==> config.mk <==
export PLATFORM = asap7
export DESIGN_NAME = aliens_prog_fetch
export DESIGN_NICKNAME = d
export VERILOG_FILES = /design/src/rtl/aliens_prog_fetch.sv
export SDC_FILE = /design/constraint.sdc
export NUM_CORES = 1
export LEC_CHECK = 0
export BUFFER_PORTS_ARGS = -buffer_cell BUFx2_ASAP7_75t_R
export CAP_MARGIN = 20
export CORE_UTILIZATION = 25
export CORNER = TC
export CTS_BUF_LIST = BUFx4_ASAP7_75t_R BUFx8_ASAP7_75t_R
export CTS_CLUSTER_SIZE = 40
export DETAILED_ROUTE_END_ITERATION = 8
export PLACE_DENSITY = 0.54
export SYNTH_ARGS = -nofsm -noshare
export SYNTH_HDL_FRONTEND = slang
export SYNTH_SLANG_ARGS = --single-unit
export TNS_END_PERCENT = 20
==> constraint.sdc <==
# times in ps, capacitances in fF
create_clock -name CLK -period 270 [get_ports CLK]
set_clock_uncertainty 10 [all_clocks]
set_input_delay 13.5 -clock CLK [delete_from_list [all_inputs] [get_ports CLK]]
set_output_delay 13.5 -clock CLK [all_outputs]
set_load 5 [all_outputs]
==> src/rtl/aliens_prog_fetch.sv <==
// -----------------------------------------------------------------------------
// aliens_prog_fetch
//
// Program-ROM fetch controller for the Aliens CPU board. Turns CPU program
// byte reads (qualified by the decoder's active-low PROG select) into 16-bit
// word reads on the SDRAM port, keeps a one-word fetch buffer so the second
// byte of a word is served locally, owns the CPU bank latch and stalls the
// CPU through CPU_WAIT until the requested byte is on ROM_DATA.
//
// Ports
//   CLK, RESETn     clock, asynchronous active-low reset
//   CPU_A[15:0]     CPU byte address
//   CPU_RW          1 = read, 0 = write
//   PROG            active-low program-ROM select (AS already qualified)
//   BANK_WR         one-cycle strobe, loads CPU_DO[4:0] into the bank latch
//   CPU_DO[7:0]     CPU write data
//   BK4             bank latch bit 4, back to the decoder
//   ROM_DATA[7:0]   program byte to the CPU data mux
//   CPU_WAIT        active-high CPU stall
//   SD_REQ          SDRAM read request (level)
//   SD_ADDR         SDRAM word address, stable while SD_REQ=1
//   SD_RDY          one-cycle pulse, SD_DATA valid
//   SD_DATA[15:0]   SDRAM word, [15:8] even byte, [7:0] odd byte
// -----------------------------------------------------------------------------
module aliens_prog_fetch #(
    parameter int                  SDRAM_AW = 23,
    parameter logic [SDRAM_AW-1:0] ROM_BASE = '0
) (
    input  logic                CLK,
    input  logic                RESETn,
    input  logic [15:0]         CPU_A,
    input  logic                CPU_RW,
    input  logic                PROG,
    input  logic                BANK_WR,
    input  logic [7:0]          CPU_DO,
    output logic                BK4,
    output logic [7:0]          ROM_DATA,
    output logic                CPU_WAIT,
    output logic                SD_REQ,
    output logic [SDRAM_AW-1:0] SD_ADDR,
    input  logic                SD_RDY,
    input  logic [15:0]         SD_DATA
);

    typedef enum logic [1:0] {
        ST_IDLE,
        ST_HIT,
        ST_FETCH,
        ST_SERVED
    } state_t;

    state_t               state_q,    state_d;
    logic [4:0]           bk_q,       bk_d;
    logic [7:0]           rom_data_q, rom_data_d;
    logic                 sd_req_q,   sd_req_d;
    logic [SDRAM_AW-1:0]  sd_addr_q,  sd_addr_d;
    logic [16:0]          buf_wa_q,   buf_wa_d;
    logic [15:0]          buf_data_q, buf_data_d;
    logic                 buf_v_q,    buf_v_d;
    logic                 done_q,     done_d;
    logic [16:0]          cap_wa_q,   cap_wa_d;
    logic                 cap_ra0_q,  cap_ra0_d;

    logic [17:0]          ra;
    logic [16:0]          wa;
    logic                 rd_req;
    logic                 unused_do;

    // Only the low five bits of the CPU data bus reach the bank latch.
    assign unused_do = ^CPU_DO[7:5];

    // ROM byte address: the upper half of CPU space maps onto the top 32 KB
    // of ROM, the banked window selects one of 16 8 KB pages.
    assign ra     = CPU_A[15] ? {3'b111, CPU_A[14:0]}
                              : {1'b0, bk_q[3:0], CPU_A[12:0]};
    assign wa     = ra[17:1];
    assign rd_req = ~PROG & CPU_RW;

    function automatic logic [7:0] pick_byte(input logic [15:0] word, input logic odd);
        return odd ? word[7:0] : word[15:8];
    endfunction

    // -------------------------------------------------------------------------
    // Next-state and datapath decisions
    // -------------------------------------------------------------------------
    always_comb begin
        // NOTE: every signal driven here gets its hold value first, so no path
        // through the case can leave one unassigned and infer a latch.
        state_d    = state_q;
        bk_d       = bk_q;
        rom_data_d = rom_data_q;
        sd_req_d   = sd_req_q;
        sd_addr_d  = sd_addr_q;
        buf_wa_d   = buf_wa_q;
        buf_data_d = buf_data_q;
        buf_v_d    = buf_v_q;
        done_d     = done_q;
        cap_wa_d   = cap_wa_q;
        cap_ra0_d  = cap_ra0_q;

        // The bank latch is independent of the fetch FSM; an access in
        // flight already holds its own captured word address.
        if (BANK_WR) begin
            bk_d = CPU_DO[4:0];
        end

        unique case (state_q)
            ST_IDLE: begin
                if (rd_req) begin
                    cap_wa_d  = wa;
                    cap_ra0_d = ra[0];
                    if (buf_v_q && (buf_wa_q == wa)) begin
                        state_d = ST_HIT;
                    end else begin
                        state_d   = ST_FETCH;
                        sd_req_d  = 1'b1;
                        sd_addr_d = ROM_BASE + SDRAM_AW'(wa);
                    end
                end
            end

            ST_HIT: begin
                rom_data_d = pick_byte(buf_data_q, cap_ra0_q);
                done_d     = 1'b1;
                state_d    = ST_SERVED;
            end

            ST_FETCH: begin
                if (SD_RDY) begin
                    buf_data_d = SD_DATA;
                    buf_wa_d   = cap_wa_q;
                    buf_v_d    = 1'b1;
                    rom_data_d = pick_byte(SD_DATA, cap_ra0_q);
                    sd_req_d   = 1'b0;
                    // A CPU that has already left the cycle still gets the
                    // word buffered, but there is nobody left to release.
                    if (!PROG) begin
                        done_d  = 1'b1;
                        state_d = ST_SERVED;
                    end else begin
                        state_d = ST_IDLE;
                    end
                end
            end

            ST_SERVED: begin
                if (PROG) begin
                    done_d  = 1'b0;
                    state_d = ST_IDLE;
                end
            end

            default: state_d = ST_IDLE;
        endcase
    end

    // -------------------------------------------------------------------------
    // State register
    // -------------------------------------------------------------------------
    always_ff @(posedge CLK or negedge RESETn) begin
        if (!RESETn) begin
            // NOTE: the buffer is only a few flops, so it is reset with the
            // rest; buf_v is what actually guarantees no stale hit.
            state_q    <= ST_IDLE;
            bk_q       <= 5'h00;
            rom_data_q <= 8'hFF;
            sd_req_q   <= 1'b0;
            sd_addr_q  <= '0;
            buf_wa_q   <= '0;
            buf_data_q <= '0;
            buf_v_q    <= 1'b0;
            done_q     <= 1'b0;
            cap_wa_q   <= '0;
            cap_ra0_q  <= 1'b0;
        end else begin
            // NOTE: non-blocking assignments so every register samples the
            // values computed from the previous cycle's state.
            state_q    <= state_d;
            bk_q       <= bk_d;
            rom_data_q <= rom_data_d;
            sd_req_q   <= sd_req_d;
            sd_addr_q  <= sd_addr_d;
            buf_wa_q   <= buf_wa_d;
            buf_data_q <= buf_data_d;
            buf_v_q    <= buf_v_d;
            done_q     <= done_d;
            cap_wa_q   <= cap_wa_d;
            cap_ra0_q  <= cap_ra0_d;
        end
    end

    assign BK4      = bk_q[4];
    assign ROM_DATA = rom_data_q;
    assign SD_REQ   = sd_req_q;
    assign SD_ADDR  = sd_addr_q;

    // Stall only a CPU read that has not been served yet. With PROG high the
    // term is 0, which also covers IDLE on the cycle PROG rises and an
    // aborted fetch still waiting for SD_RDY.
    assign CPU_WAIT = rd_req & ~done_q;

endmodule

==> flow_metrics.env, run 1 <==
export IMPL_run_status="finished with violations"
export IMPL_violations="setup timing"
export IMPL_cts_htree_levels=3
export IMPL_area_growth_pct=39.9
export IMPL_hold_viol_final=0
export IMPL_worst_r2r_path_depth=7
export IMPL_yosys_warnings=1
export IMPL_drt_iter0_markers=75
export IMPL_r2r_end="SD_ADDR[4]$_DFFE_PN0P_"
export IMPL_start_util_pct=25.2
export IMPL_drt_wl_total_mm=1.41
export IMPL_cts_clk_slew_worst_paths_ps=28
export IMPL_rsz0062_at_grt="true"
export IMPL_rows=58
export IMPL_vias=4740
export IMPL_r2r_slack_ps=-22
export IMPL_grt_pass1_vias=4755
export IMPL_clk_latency_ps=65
export IMPL_worstHoldPathCells=4
export IMPL_drcViolationCount=0
export IMPL_ant_nets=0
export IMPL_nNetsFinal=744
export IMPL_yosys_register_bits=86
export IMPL_hp_class="in -> reg"
export IMPL_grt_start_max_net_pins=40
export IMPL_synthCells=394
export IMPL_p_leak_nw=59.3
export IMPL_io_pins=80
export IMPL_viasPerCell=5.79
export IMPL_diodes=0
export IMPL_worst_slack_ps=-21.5
export IMPL_tritoncts="built"
export IMPL_finalMaxSlewViolations=0
export IMPL_overflow=0
export IMPL_fmax_ghz=3.43
export IMPL_critPathCaptureType="flop"
export IMPL_peakVddDrop_v=0.00530
export IMPL_cts_root_buf="BUFx4"
export IMPL_grt_first_pass_wirelength_mm=2.31
export IMPL_hold_ws_ps=4.25
export IMPL_clockBufferDepth=2
export IMPL_avgSynthCellArea_um2=0.158
export IMPL_dp_hpwl_um=978
export IMPL_routabilityCongestion=0.568
export IMPL_critPathKind="reg -> reg"
export IMPL_layout_min_cycle_time_ps=292
export IMPL_setup_violations=20
export IMPL_fin_setup_tns_ps=-329
export IMPL_cp_arrival_ps=327
export IMPL_io_buffers=70
export IMPL_power_mw=1.87
export IMPL_die_area_um2=315
export IMPL_path_max_fanout=5
export IMPL_drv_cap=0
export IMPL_p_per_area_mw_per_mm2=21500
export IMPL_dpl_cell_area_um2=76.3
export IMPL_core_area_um2=246
export IMPL_cts_made_buffers=9
export IMPL_timing_final_crit_share_pct=108
export IMPL_cts_sinks=86
export IMPL_drive_above_1_share_pct=45.5
export IMPL_tightest_slew_ps=142
export IMPL_ys_seq_area_share_pct=52.5
export IMPL_worstPathRequired_ps=306
export IMPL_holdPathEnd="bk_q[4]$_DFFE_PN0P_"
export IMPL_cp_start_kind="flop"
export IMPL_synthDistinctLibCells=31
export IMPL_hold_start="BANK_WR"
export IMPL_max_slew_margin_rel_pct=55.7
export IMPL_wl_per_cell_um=1.73
export IMPL_chipWidth_um=17.8
export IMPL_die_h_um=17.8
export IMPL_first_pass_iters=3
export IMPL_timing_rr_start="buf_wa_q[11]$_DFFE_PN0P_"
export IMPL_netlist_area_um2=62.1
export IMPL_final_area_um2=86.9
export IMPL_grt_usage_pct=5.62
-- layer usage --
layer	global-route usage (%)	routed length, um
M7	0	0
M6	0	0
M5	1.48	41
M4	1.85	109
M3	11.3	702
M2	12.9	560
-- cells in the final DEF, fill, tap and decap left out, drive strengths merged --
cell type | netlist | final
BUF | 25 | 238
DFFASRHQN | 86 | 86
TIEHI | 1 | 86
INV | 42 | 47
NAND2 | 41 | 41
AO21 | 25 | 25
NOR2 | 23 | 23
OAI21 | 23 | 23
AND2 | 19 | 19
OA211 | 18 | 18
OA21 | 16 | 16
AOI21 | 13 | 13
OAI22 | 13 | 13
OR3 | 12 | 12
XOR2 | 9 | 9
TIELO | 1 | 6
AND3 | 5 | 5
AND4 | 4 | 4
OA22 | 4 | 4
AOI22 | 3 | 3
XNOR2 | 3 | 3
AND5 | 3 | 3
OR2 | 2 | 2
OA31 | 1 | 1
OA222 | 1 | 1
AO22 | 1 | 1
CKINVDC | 0 | 1
-- kinds of logic after synthesis --
kind of cell | synth area share [%]
compound gates | 21.9
simple gates | 16.0
flops | 52.5
buf+inv | 6.43
xor+xnor | 3.12
other cells | 0.141
-- Yosys cell counts --
library cell	instances	area share [%]
XOR2x2	9	2.3
TIEHIx1	1	0.070
OR2x2	2	0.28
OA31x2	1	0.35
NAND2x2	1	0.23
AND5x1	2	0.38
OA222x2	1	0.28
XNOR2x1	1	0.28
INVx1	42	3.0
OAI22x1	13	3.1
OA211x2	18	3.4
OA21x2	16	2.6
BUFx6f	2	0.47
AND3x1	5	0.70
NAND2x1	40	5.6
AO22x2	1	0.23
BUFx12f	1	0.42
DFFASRHQNx1	86	52
AOI22x1	3	0.70
TIELOx1	1	0.070
XNOR2x2	2	0.52
AND4x1	4	0.66
AOI21x1	13	2.4
NOR2x1	23	3.2
OA22x2	4	0.94
OAI21x1	23	4.3
AND2x2	19	2.7
AND5x2	1	0.47
AO21x1	25	3.5
OR3x1	12	1.7
BUFx2	22	2.6
-- sequential cells by signal, indices dropped and copies added (netlist names) --
| register | count |
|---|---|
| state_q | 2 |
| buf_data_q | 16 |
| bk_q | 5 |
| cap_wa_q | 17 |
| SD_REQ | 1 |
| buf_v_q | 1 |
| ROM_DATA | 8 |
| SD_ADDR | 17 |
| done_q | 1 |
| cap_ra0_q | 1 |
| buf_wa_q | 17 |
-- how the worst max path moves through the flow --
| stage | from | endpoint | slack (ps) | cells past startpoint |
|---|---|---|---|---|
| after global routing | buf_wa_q[11]$_DFFE_PN0P_ | SD_ADDR[9]$_DFFE_PN0P_ | -31 | 7 |
| after detailed placement | buf_wa_q[3]$_DFFE_PN0P_ | SD_ADDR[11]$_DFFE_PN0P_ | -20 | 6 |
| after global placement | buf_wa_q[3]$_DFFE_PN0P_ | SD_ADDR[3]$_DFFE_PN0P_ | -17 | 6 |
| after floorplan | buf_wa_q[11]$_DFFE_PN0P_ | SD_ADDR[10]$_DFFE_PN0P_ | -30 | 7 |
| final | buf_wa_q[11]$_DFFE_PN0P_ | SD_ADDR[4]$_DFFE_PN0P_ | -22 | 7 |
| after CTS | buf_wa_q[11]$_DFFE_PN0P_ | SD_ADDR[4]$_DFFE_PN0P_ | -20 | 7 |
-- metrics by stage --
step                      worst slack (ps)  cells  utilization (%)
after floorplan                      -30.3    484                -
after global placement               -17.4    684             31.0
after detailed placement             -20.2    684             31.0
after CTS                            -20.4    817             35.2
after global routing                 -30.7    819             35.3
final                                -21.5    819             35.3
-- what timing repair did --
item	in CTS	in global routing
pin swaps	5	1
hold buffers	113	2
resized for setup	1	1
endpoints found under the hold margin	89	2
endpoints found under the setup margin	19	30
setup buffers	4	0
-- power breakdown --
| part | total (mW) | switching (mW) | internal (mW) |
|---|---|---|---|
| clock | 0.223 | 0.139 | 0.0843 |
| sequential | 0.749 | 0.127 | 0.622 |
| combinational | 0.897 | 0.443 | 0.454 |
| total | 1.87 | 0.709 | 1.16 |
-- worst max-delay path: stages, from the launching register on --
cell and delay, ps:
DFFASRHQNx1 67, XOR2x2 38, OA31x2 29, AND4x1 31, AND4x1 31, AOI21x1 19
BUFx3 30, OAI22x1 16
-- cell type report --
cell class / instances / area (um2)
tie: 92 / 4.02
multi-input combinational: 239 / 25.5
clock buffer: 10 / 1.09
tap: 116 / 3.38
inverter: 42 / 1.85
clock inverter: 6 / 0.744
sequential: 86 / 32.6
timing repair buffer: 228 / 17.7
fill: 1211 / 159
Note: power is estimated with default switching activity, not from simulation.
==> run 2, diff against run 1 <==
- PLACE_DENSITY: 0.54 -> 0.53
- clock period: 270 -> 350 ps (I/O delays scaled with it)
==> run 2 against run 1 <==
  * Power decreased by 26%
  * Critical path type unchanged
  * Cell area decreased by 3.9%
  * The flow now finishes without violations
  * Combinational power decreased by 30%
  * Register-to-register slack improved by 45 ps
  * Clock-buffer cell count decreased by 1
==> flow_metrics.env, run 2 (synthesis gave the netlist of run 1 again) <==
export IMPL_grt_start_max_net_pins=62
export IMPL_setup_violations=0
export IMPL_clk_latency_ps=66
export IMPL_path_max_fanout=12
export IMPL_cts_sinks=86
export IMPL_clockBufferDepth=2
export IMPL_fin_setup_tns_ps=0
export IMPL_worstPathRequired_ps=390
export IMPL_drv_cap=0
export IMPL_r2r_slack_ps=23
export IMPL_wl_per_cell_um=1.75
export IMPL_rows=58
export IMPL_cts_made_buffers=9
export IMPL_drt_m2_wl_um=542
export IMPL_grt_first_pass_wirelength_mm=2.21
export IMPL_tritoncts="built"
export IMPL_p_leak_nw=54.1
export IMPL_timing_final_crit_share_pct=93.4
export IMPL_hold_start="CPU_A[12]"
export IMPL_start_util_pct=25.2
export IMPL_cp_start_kind="flop"
export IMPL_core_area_um2=246
export IMPL_io_pins=80
export IMPL_holdPathEnd="cap_wa_q[11]$_DFFE_PN0P_"
export IMPL_hold_viol_final=0
export IMPL_die_h_um=17.8
export IMPL_timing_rr_start="buf_wa_q[5]$_DFFE_PN0P_"
export IMPL_io_buffers=70
export IMPL_run_status="finished, final reports clean"
export IMPL_cts_root_buf="BUFx4"
export IMPL_hp_class="in -> reg"
export IMPL_worst_slack_ps=23.1
export IMPL_nNetsFinal=710
export IMPL_drive_above_1_share_pct=42.6
export IMPL_grt_pass1_vias=4472
export IMPL_p_per_area_mw_per_mm2=16500
export IMPL_fillCellCount=1153
export IMPL_final_common_cell="BUFx2"
export IMPL_viasPerCell=5.91
export IMPL_routabilityCongestion=0.532
export IMPL_vias=4636
export IMPL_critPathMaxStageDelay_ps=74
export IMPL_drt_wl_total_mm=1.37
export IMPL_rsz0062_at_grt="false"
export IMPL_diodes=0
export IMPL_drt_iter0_markers=85
export IMPL_dp_hpwl_um=924
export IMPL_pre_cts_slack_ps=37.4
export IMPL_drcViolationCount=0
export IMPL_postCtsSetupRepairBufs=0
export IMPL_overflow=0
export IMPL_cts_htree_levels=3
export IMPL_cts_clk_slew_worst_paths_ps=28
export IMPL_crit_chain="INVx1 -> OA222x2 -> AND5x1 -> AND5x2 -> AO22x2 -> BUFx2"
export IMPL_worstHoldPathCells=5
export IMPL_cp_slowest_cell="DFFASRHQNx1"
export IMPL_area_growth_pct=34.4
export IMPL_finalMaxSlewViolations=0
export IMPL_chipWidth_um=17.8
export IMPL_dr_wl_m3_um=684
export IMPL_final_cell_mix="181 x BUFx2, 86 x DFFASRHQNx1, 86 x TIEHIx1, 42 x INVx1, 40 x NAND2x1"
export IMPL_r2r_end="state_q[0]$_DFFE_PN0P_"
export IMPL_tightest_slew_ps=130
export IMPL_die_area_um2=315
export IMPL_ant_nets=0
export IMPL_layout_min_cycle_time_ps=327
export IMPL_peakVddDrop_v=0.00441
export IMPL_max_slew_margin_rel_pct=59.3
export IMPL_cts_resized_gates=0
export IMPL_cts_hold_buf=111
export IMPL_crit_start="buf_wa_q[5]$_DFFE_PN0P_"
export IMPL_critPathKind="reg -> reg"
export IMPL_fmax_ghz=3.06
export IMPL_first_pass_iters=3
export IMPL_grt_usage_pct=5.40
export IMPL_dr_wl_m4_um=108
export IMPL_hold_ws_ps=3.66
export IMPL_critPathCaptureType="flop"
export IMPL_cp_arrival_ps=367
export IMPL_worst_r2r_path_depth=6
run 2: changes by cell type in the layout (fill, tap and decap cells not counted), sizes merged:
cell / before / now
INV: 47 / 48
BUF: 238 / 203
run 2: worst max path at each step:
stage          slack, ps  cells after the start                       to
3_5_place_dp          37                      7   SD_ADDR[3]$_DFFE_PN0P_
6_report              23                      6   state_q[0]$_DFFE_PN0P_
3_3_place_gp          38                      7   SD_ADDR[7]$_DFFE_PN0P_
4_1_cts               23                      6   state_q[0]$_DFFE_PN0P_
5_1_grt               14                      6   state_q[0]$_DFFE_PN0P_
2_1_floorplan         49                      7  ROM_DATA[0]$_DFFE_PN1P_
run 2: worst max-delay path, delay by kind of cell, from the launching register on:
kind	cells	cell delay [ps]
AND/OR/NAND/NOR	2	110
flip-flops	1	74
AO/OA/AOI/OAI	2	72
buffers and inverters	2	43
run 2: metal layers:
layer,part of all wire [%],up-vias,global-route usage (%)
M5,2.7,0,1.50
M2,39,2594,12.2
M1,-,1757,-
M4,7.9,41,1.88
M7,0,-,0
M3,50,244,10.9
M6,0,0,0
run 2: final cells by class:
| class | instances | area, um2 | share of cell area, % |
|---|---|---|---|
| Sequential cell | 86 | 32.6 | 39.0 |
| Inverter | 42 | 1.84 | 2.20 |
| Timing Repair Buffer | 194 | 14.5 | 17.4 |
| Clock buffer | 9 | 0.919 | 1.10 |
| Clock inverter | 7 | 0.787 | 0.943 |
| Tie cell | 92 | 4.02 | 4.82 |
| Multi-Input combinational cell | 239 | 25.4 | 30.5 |
| Tap cell | 116 | 3.38 | 4.05 |
run 2: metrics by stage:
step	power (mW)	util [%]	cell area, um2	instances
finish	1.38	33.9	83.5	785
global route	1.44	33.9	83.5	785
CTS	1.39	33.9	83.4	784
detailed placement	1.18	29.9	73.6	657
global placement	1.17	29.9	73.6	657
floorplan	1.06	-	66.0	484
run 2: where the power goes:
group	leakage, nW	switching, mW	internal, mW
Sequential	15.3	0.106	0.480
Clock	1.73	0.108	0.0560
Combinational	37.0	0.319	0.310
==> run 3, diff against run 2 <==
- MAX_ROUTING_LAYER: not set -> M5
==> run 3 against run 2 <==
  * Sequential power about the same
  * Largest cell class unchanged
  * Register-to-register slack hardly changed
  * Core utilization decreased by 0.17 points
  * Clock-buffer cell count up 2
  * Global-route usage grew 1.6 points
  * Flip-flop and latch count unchanged
  * Critical path depth unchanged
==> flow_metrics.env, run 3 (synthesis gave the netlist of run 1 again) <==
export IMPL_run_status="finished, final reports clean"
export IMPL_dpl_cell_count=657
export IMPL_cts_clk_slew_worst_paths_ps=28
export IMPL_power_mw=1.38
export IMPL_rows=58
export IMPL_critPathCaptureType="flop"
export IMPL_tightest_slew_ps=128
export IMPL_drt_wl_total_mm=1.36
export IMPL_drv_cap=0
export IMPL_final_area_um2=83.1
export IMPL_ant_nets=0
export IMPL_cp_arrival_ps=365
export IMPL_io_pins=80
export IMPL_critPathKind="reg -> reg"
export IMPL_core_area_um2=246
export IMPL_io_buffers=70
export IMPL_clkPwrFrac_pct=12.2
export IMPL_dp_hpwl_um=923
export IMPL_chipWidth_um=17.8
export IMPL_tritoncts="built"
export IMPL_peakVddDrop_v=0.00459
export IMPL_vias=4542
export IMPL_viasPerCell=5.84
export IMPL_final_common_cell="BUFx2"
export IMPL_wl_per_cell_um=1.74
export IMPL_start_util_pct=25.2
export IMPL_cts_sinks=86
export IMPL_critPathMaxStageDelay_ps=73
export IMPL_hp_class="in -> reg"
export IMPL_path_delay_family="simple AND/OR/NAND/NOR gates"
export IMPL_p_leak_nw=53.5
export IMPL_cp_slowest_cell="DFFASRHQNx1"
export IMPL_postCtsSetupRepairBufs=0
export IMPL_crit_chain="INVx1 -> OA222x2 -> AND5x1 -> AND5x2 -> AO22x2 -> BUFx2"
export IMPL_grt_first_pass_wirelength_mm=2.21
export IMPL_timing_final_crit_share_pct=93.2
export IMPL_nNetsFinal=703
export IMPL_drcViolationCount=0
export IMPL_final_cell_mix="174 x BUFx2, 86 x DFFASRHQNx1, 86 x TIEHIx1, 42 x INVx1, 40 x NAND2x1"
export IMPL_power_frac_comb_pct=45.4
export IMPL_p_switching_mw=0.526
export IMPL_cts_htree_levels=3
export IMPL_dr_wl_m3_um=660
export IMPL_finalMaxSlewViolations=0
export IMPL_cts_made_buffers=9
export IMPL_dpl_cell_area_um2=73.6
export IMPL_cp_depth=6
export IMPL_dr_wl_m4_um=83
export IMPL_clockBufferDepth=2
export IMPL_worstPathRequired_ps=388
export IMPL_fmax_ghz=3.07
export IMPL_max_slew_margin_rel_pct=60.0
export IMPL_path_buf_inv=2
export IMPL_p_int_mw=0.856
export IMPL_rsz0062_at_grt="false"
export IMPL_p_seq_share_pct=42.4
export IMPL_fin_setup_tns_ps=0
export IMPL_hold_start="CPU_A[8]"
export IMPL_final_cell_count_no_fill=778
export IMPL_die_area_um2=315
export IMPL_first_pass_iters=3
export IMPL_timing_rr_start="buf_wa_q[5]$_DFFE_PN0P_"
export IMPL_drive_above_1_share_pct=42.0
export IMPL_overflow=0
export IMPL_setup_violations=0
export IMPL_p_per_area_mw_per_mm2=16600
export IMPL_utilization_pct=33.8
export IMPL_r2r_end="state_q[0]$_DFFE_PN0P_"
export IMPL_hold_viol_final=0
export IMPL_routabilityCongestion=0.571
export IMPL_layout_min_cycle_time_ps=326
export IMPL_grt_start_max_net_pins=62
export IMPL_drt_iter0_markers=90
export IMPL_swShare_pct=38.1
export IMPL_grt_usage_pct=7.01
export IMPL_cp_start_kind="flop"
export IMPL_critical_path_endpoint="state_q[0]$_DFFE_PN0P_"
export IMPL_r2r_slack_ps=24
export IMPL_cts_root_buf="BUFx4"
export IMPL_die_h_um=17.8
export IMPL_diodes=0
export IMPL_area_growth_pct=33.7
export IMPL_worst_r2r_path_depth=6
export IMPL_grt_pass1_vias=4421
export IMPL_drt_m2_wl_um=571
export IMPL_crit_start="buf_wa_q[5]$_DFFE_PN0P_"
export IMPL_path_max_fanout=12
export IMPL_clk_latency_ps=67
-- run 3: cell types whose count changed in the layout (fill, tap and decap cells not counted), sizes merged --
cell  change
BUF       -5
INV       -2
-- run 3: tightest hold or removal path, cell delays in order --
cell,delay [ps]
BUFx2,15
BUFx2,20
BUFx2,19
NAND2x1,15
OAI21x1,9
-- run 3: metrics by stage --
stage          setup WS [ps]  hold slack [ps]
3_5_place_dp            36.8             21.7
4_1_cts                 22.1           0.0114
2_1_floorplan           49.2            -19.2
6_report                23.8             1.70
3_3_place_gp            38.2             22.4
5_1_grt                 12.2          0.00443
-- run 3: worst min-delay path by stage --
| stage | endpoint | slack [ps] | cells past startpoint |
|---|---|---|---|
| after floorplan | ROM_DATA[0]$_DFFE_PN1P_ | -19 | 0 |
| after global placement | buf_data_q[3]$_DFFE_PN0P_ | 22 | 1 |
| after detailed placement | buf_data_q[2]$_DFFE_PN0P_ | 22 | 1 |
| after CTS | cap_wa_q[0]$_DFFE_PN0P_ | 0.01 | 5 |
| after global routing | cap_wa_q[11]$_DFFE_PN0P_ | 0.004 | 5 |
| final | cap_wa_q[7]$_DFFE_PN0P_ | 2 | 5 |
-- run 3: repair_timing --
item | in CTS | in global routing
hold endpoints to repair | 85 | 2
gates resized for setup | 0 | 0
hold buffers | 103 | 2
-- run 3: routing by layer --
layer  vias up  share of wire (%)  track usage (%)
M6           0                  0                -
M7           -                  0                -
M2        2546                 42             12.6
M1        1743                  -                -
M5           0                3.0             1.46
M4          44                6.1             1.88
M3         209                 49             10.5
-- run 3: power by group through the flow --
stage / combinational (mW) / clock (mW) / sequential, mW
2_1_floorplan: 0.474 / 0 / 0.583
3_3_place_gp: 0.578 / 0 / 0.595
3_5_place_dp: 0.581 / 0 / 0.596
4_1_cts: 0.632 / 0.174 / 0.587
5_1_grt: 0.660 / 0.182 / 0.597
6_report: 0.627 / 0.169 / 0.586
-- run 3: layout make-up --
cell class              count  area (um2)
well taps                 116        3.38
inverters                  42        1.84
repair buffers            187        14.0
multi-input cells         239        25.4
clock inverters             5       0.598
clock buffers              11        1.20
fillers                  1205         163
tie cells                  92        4.02
flip-flops and latches     86        32.6
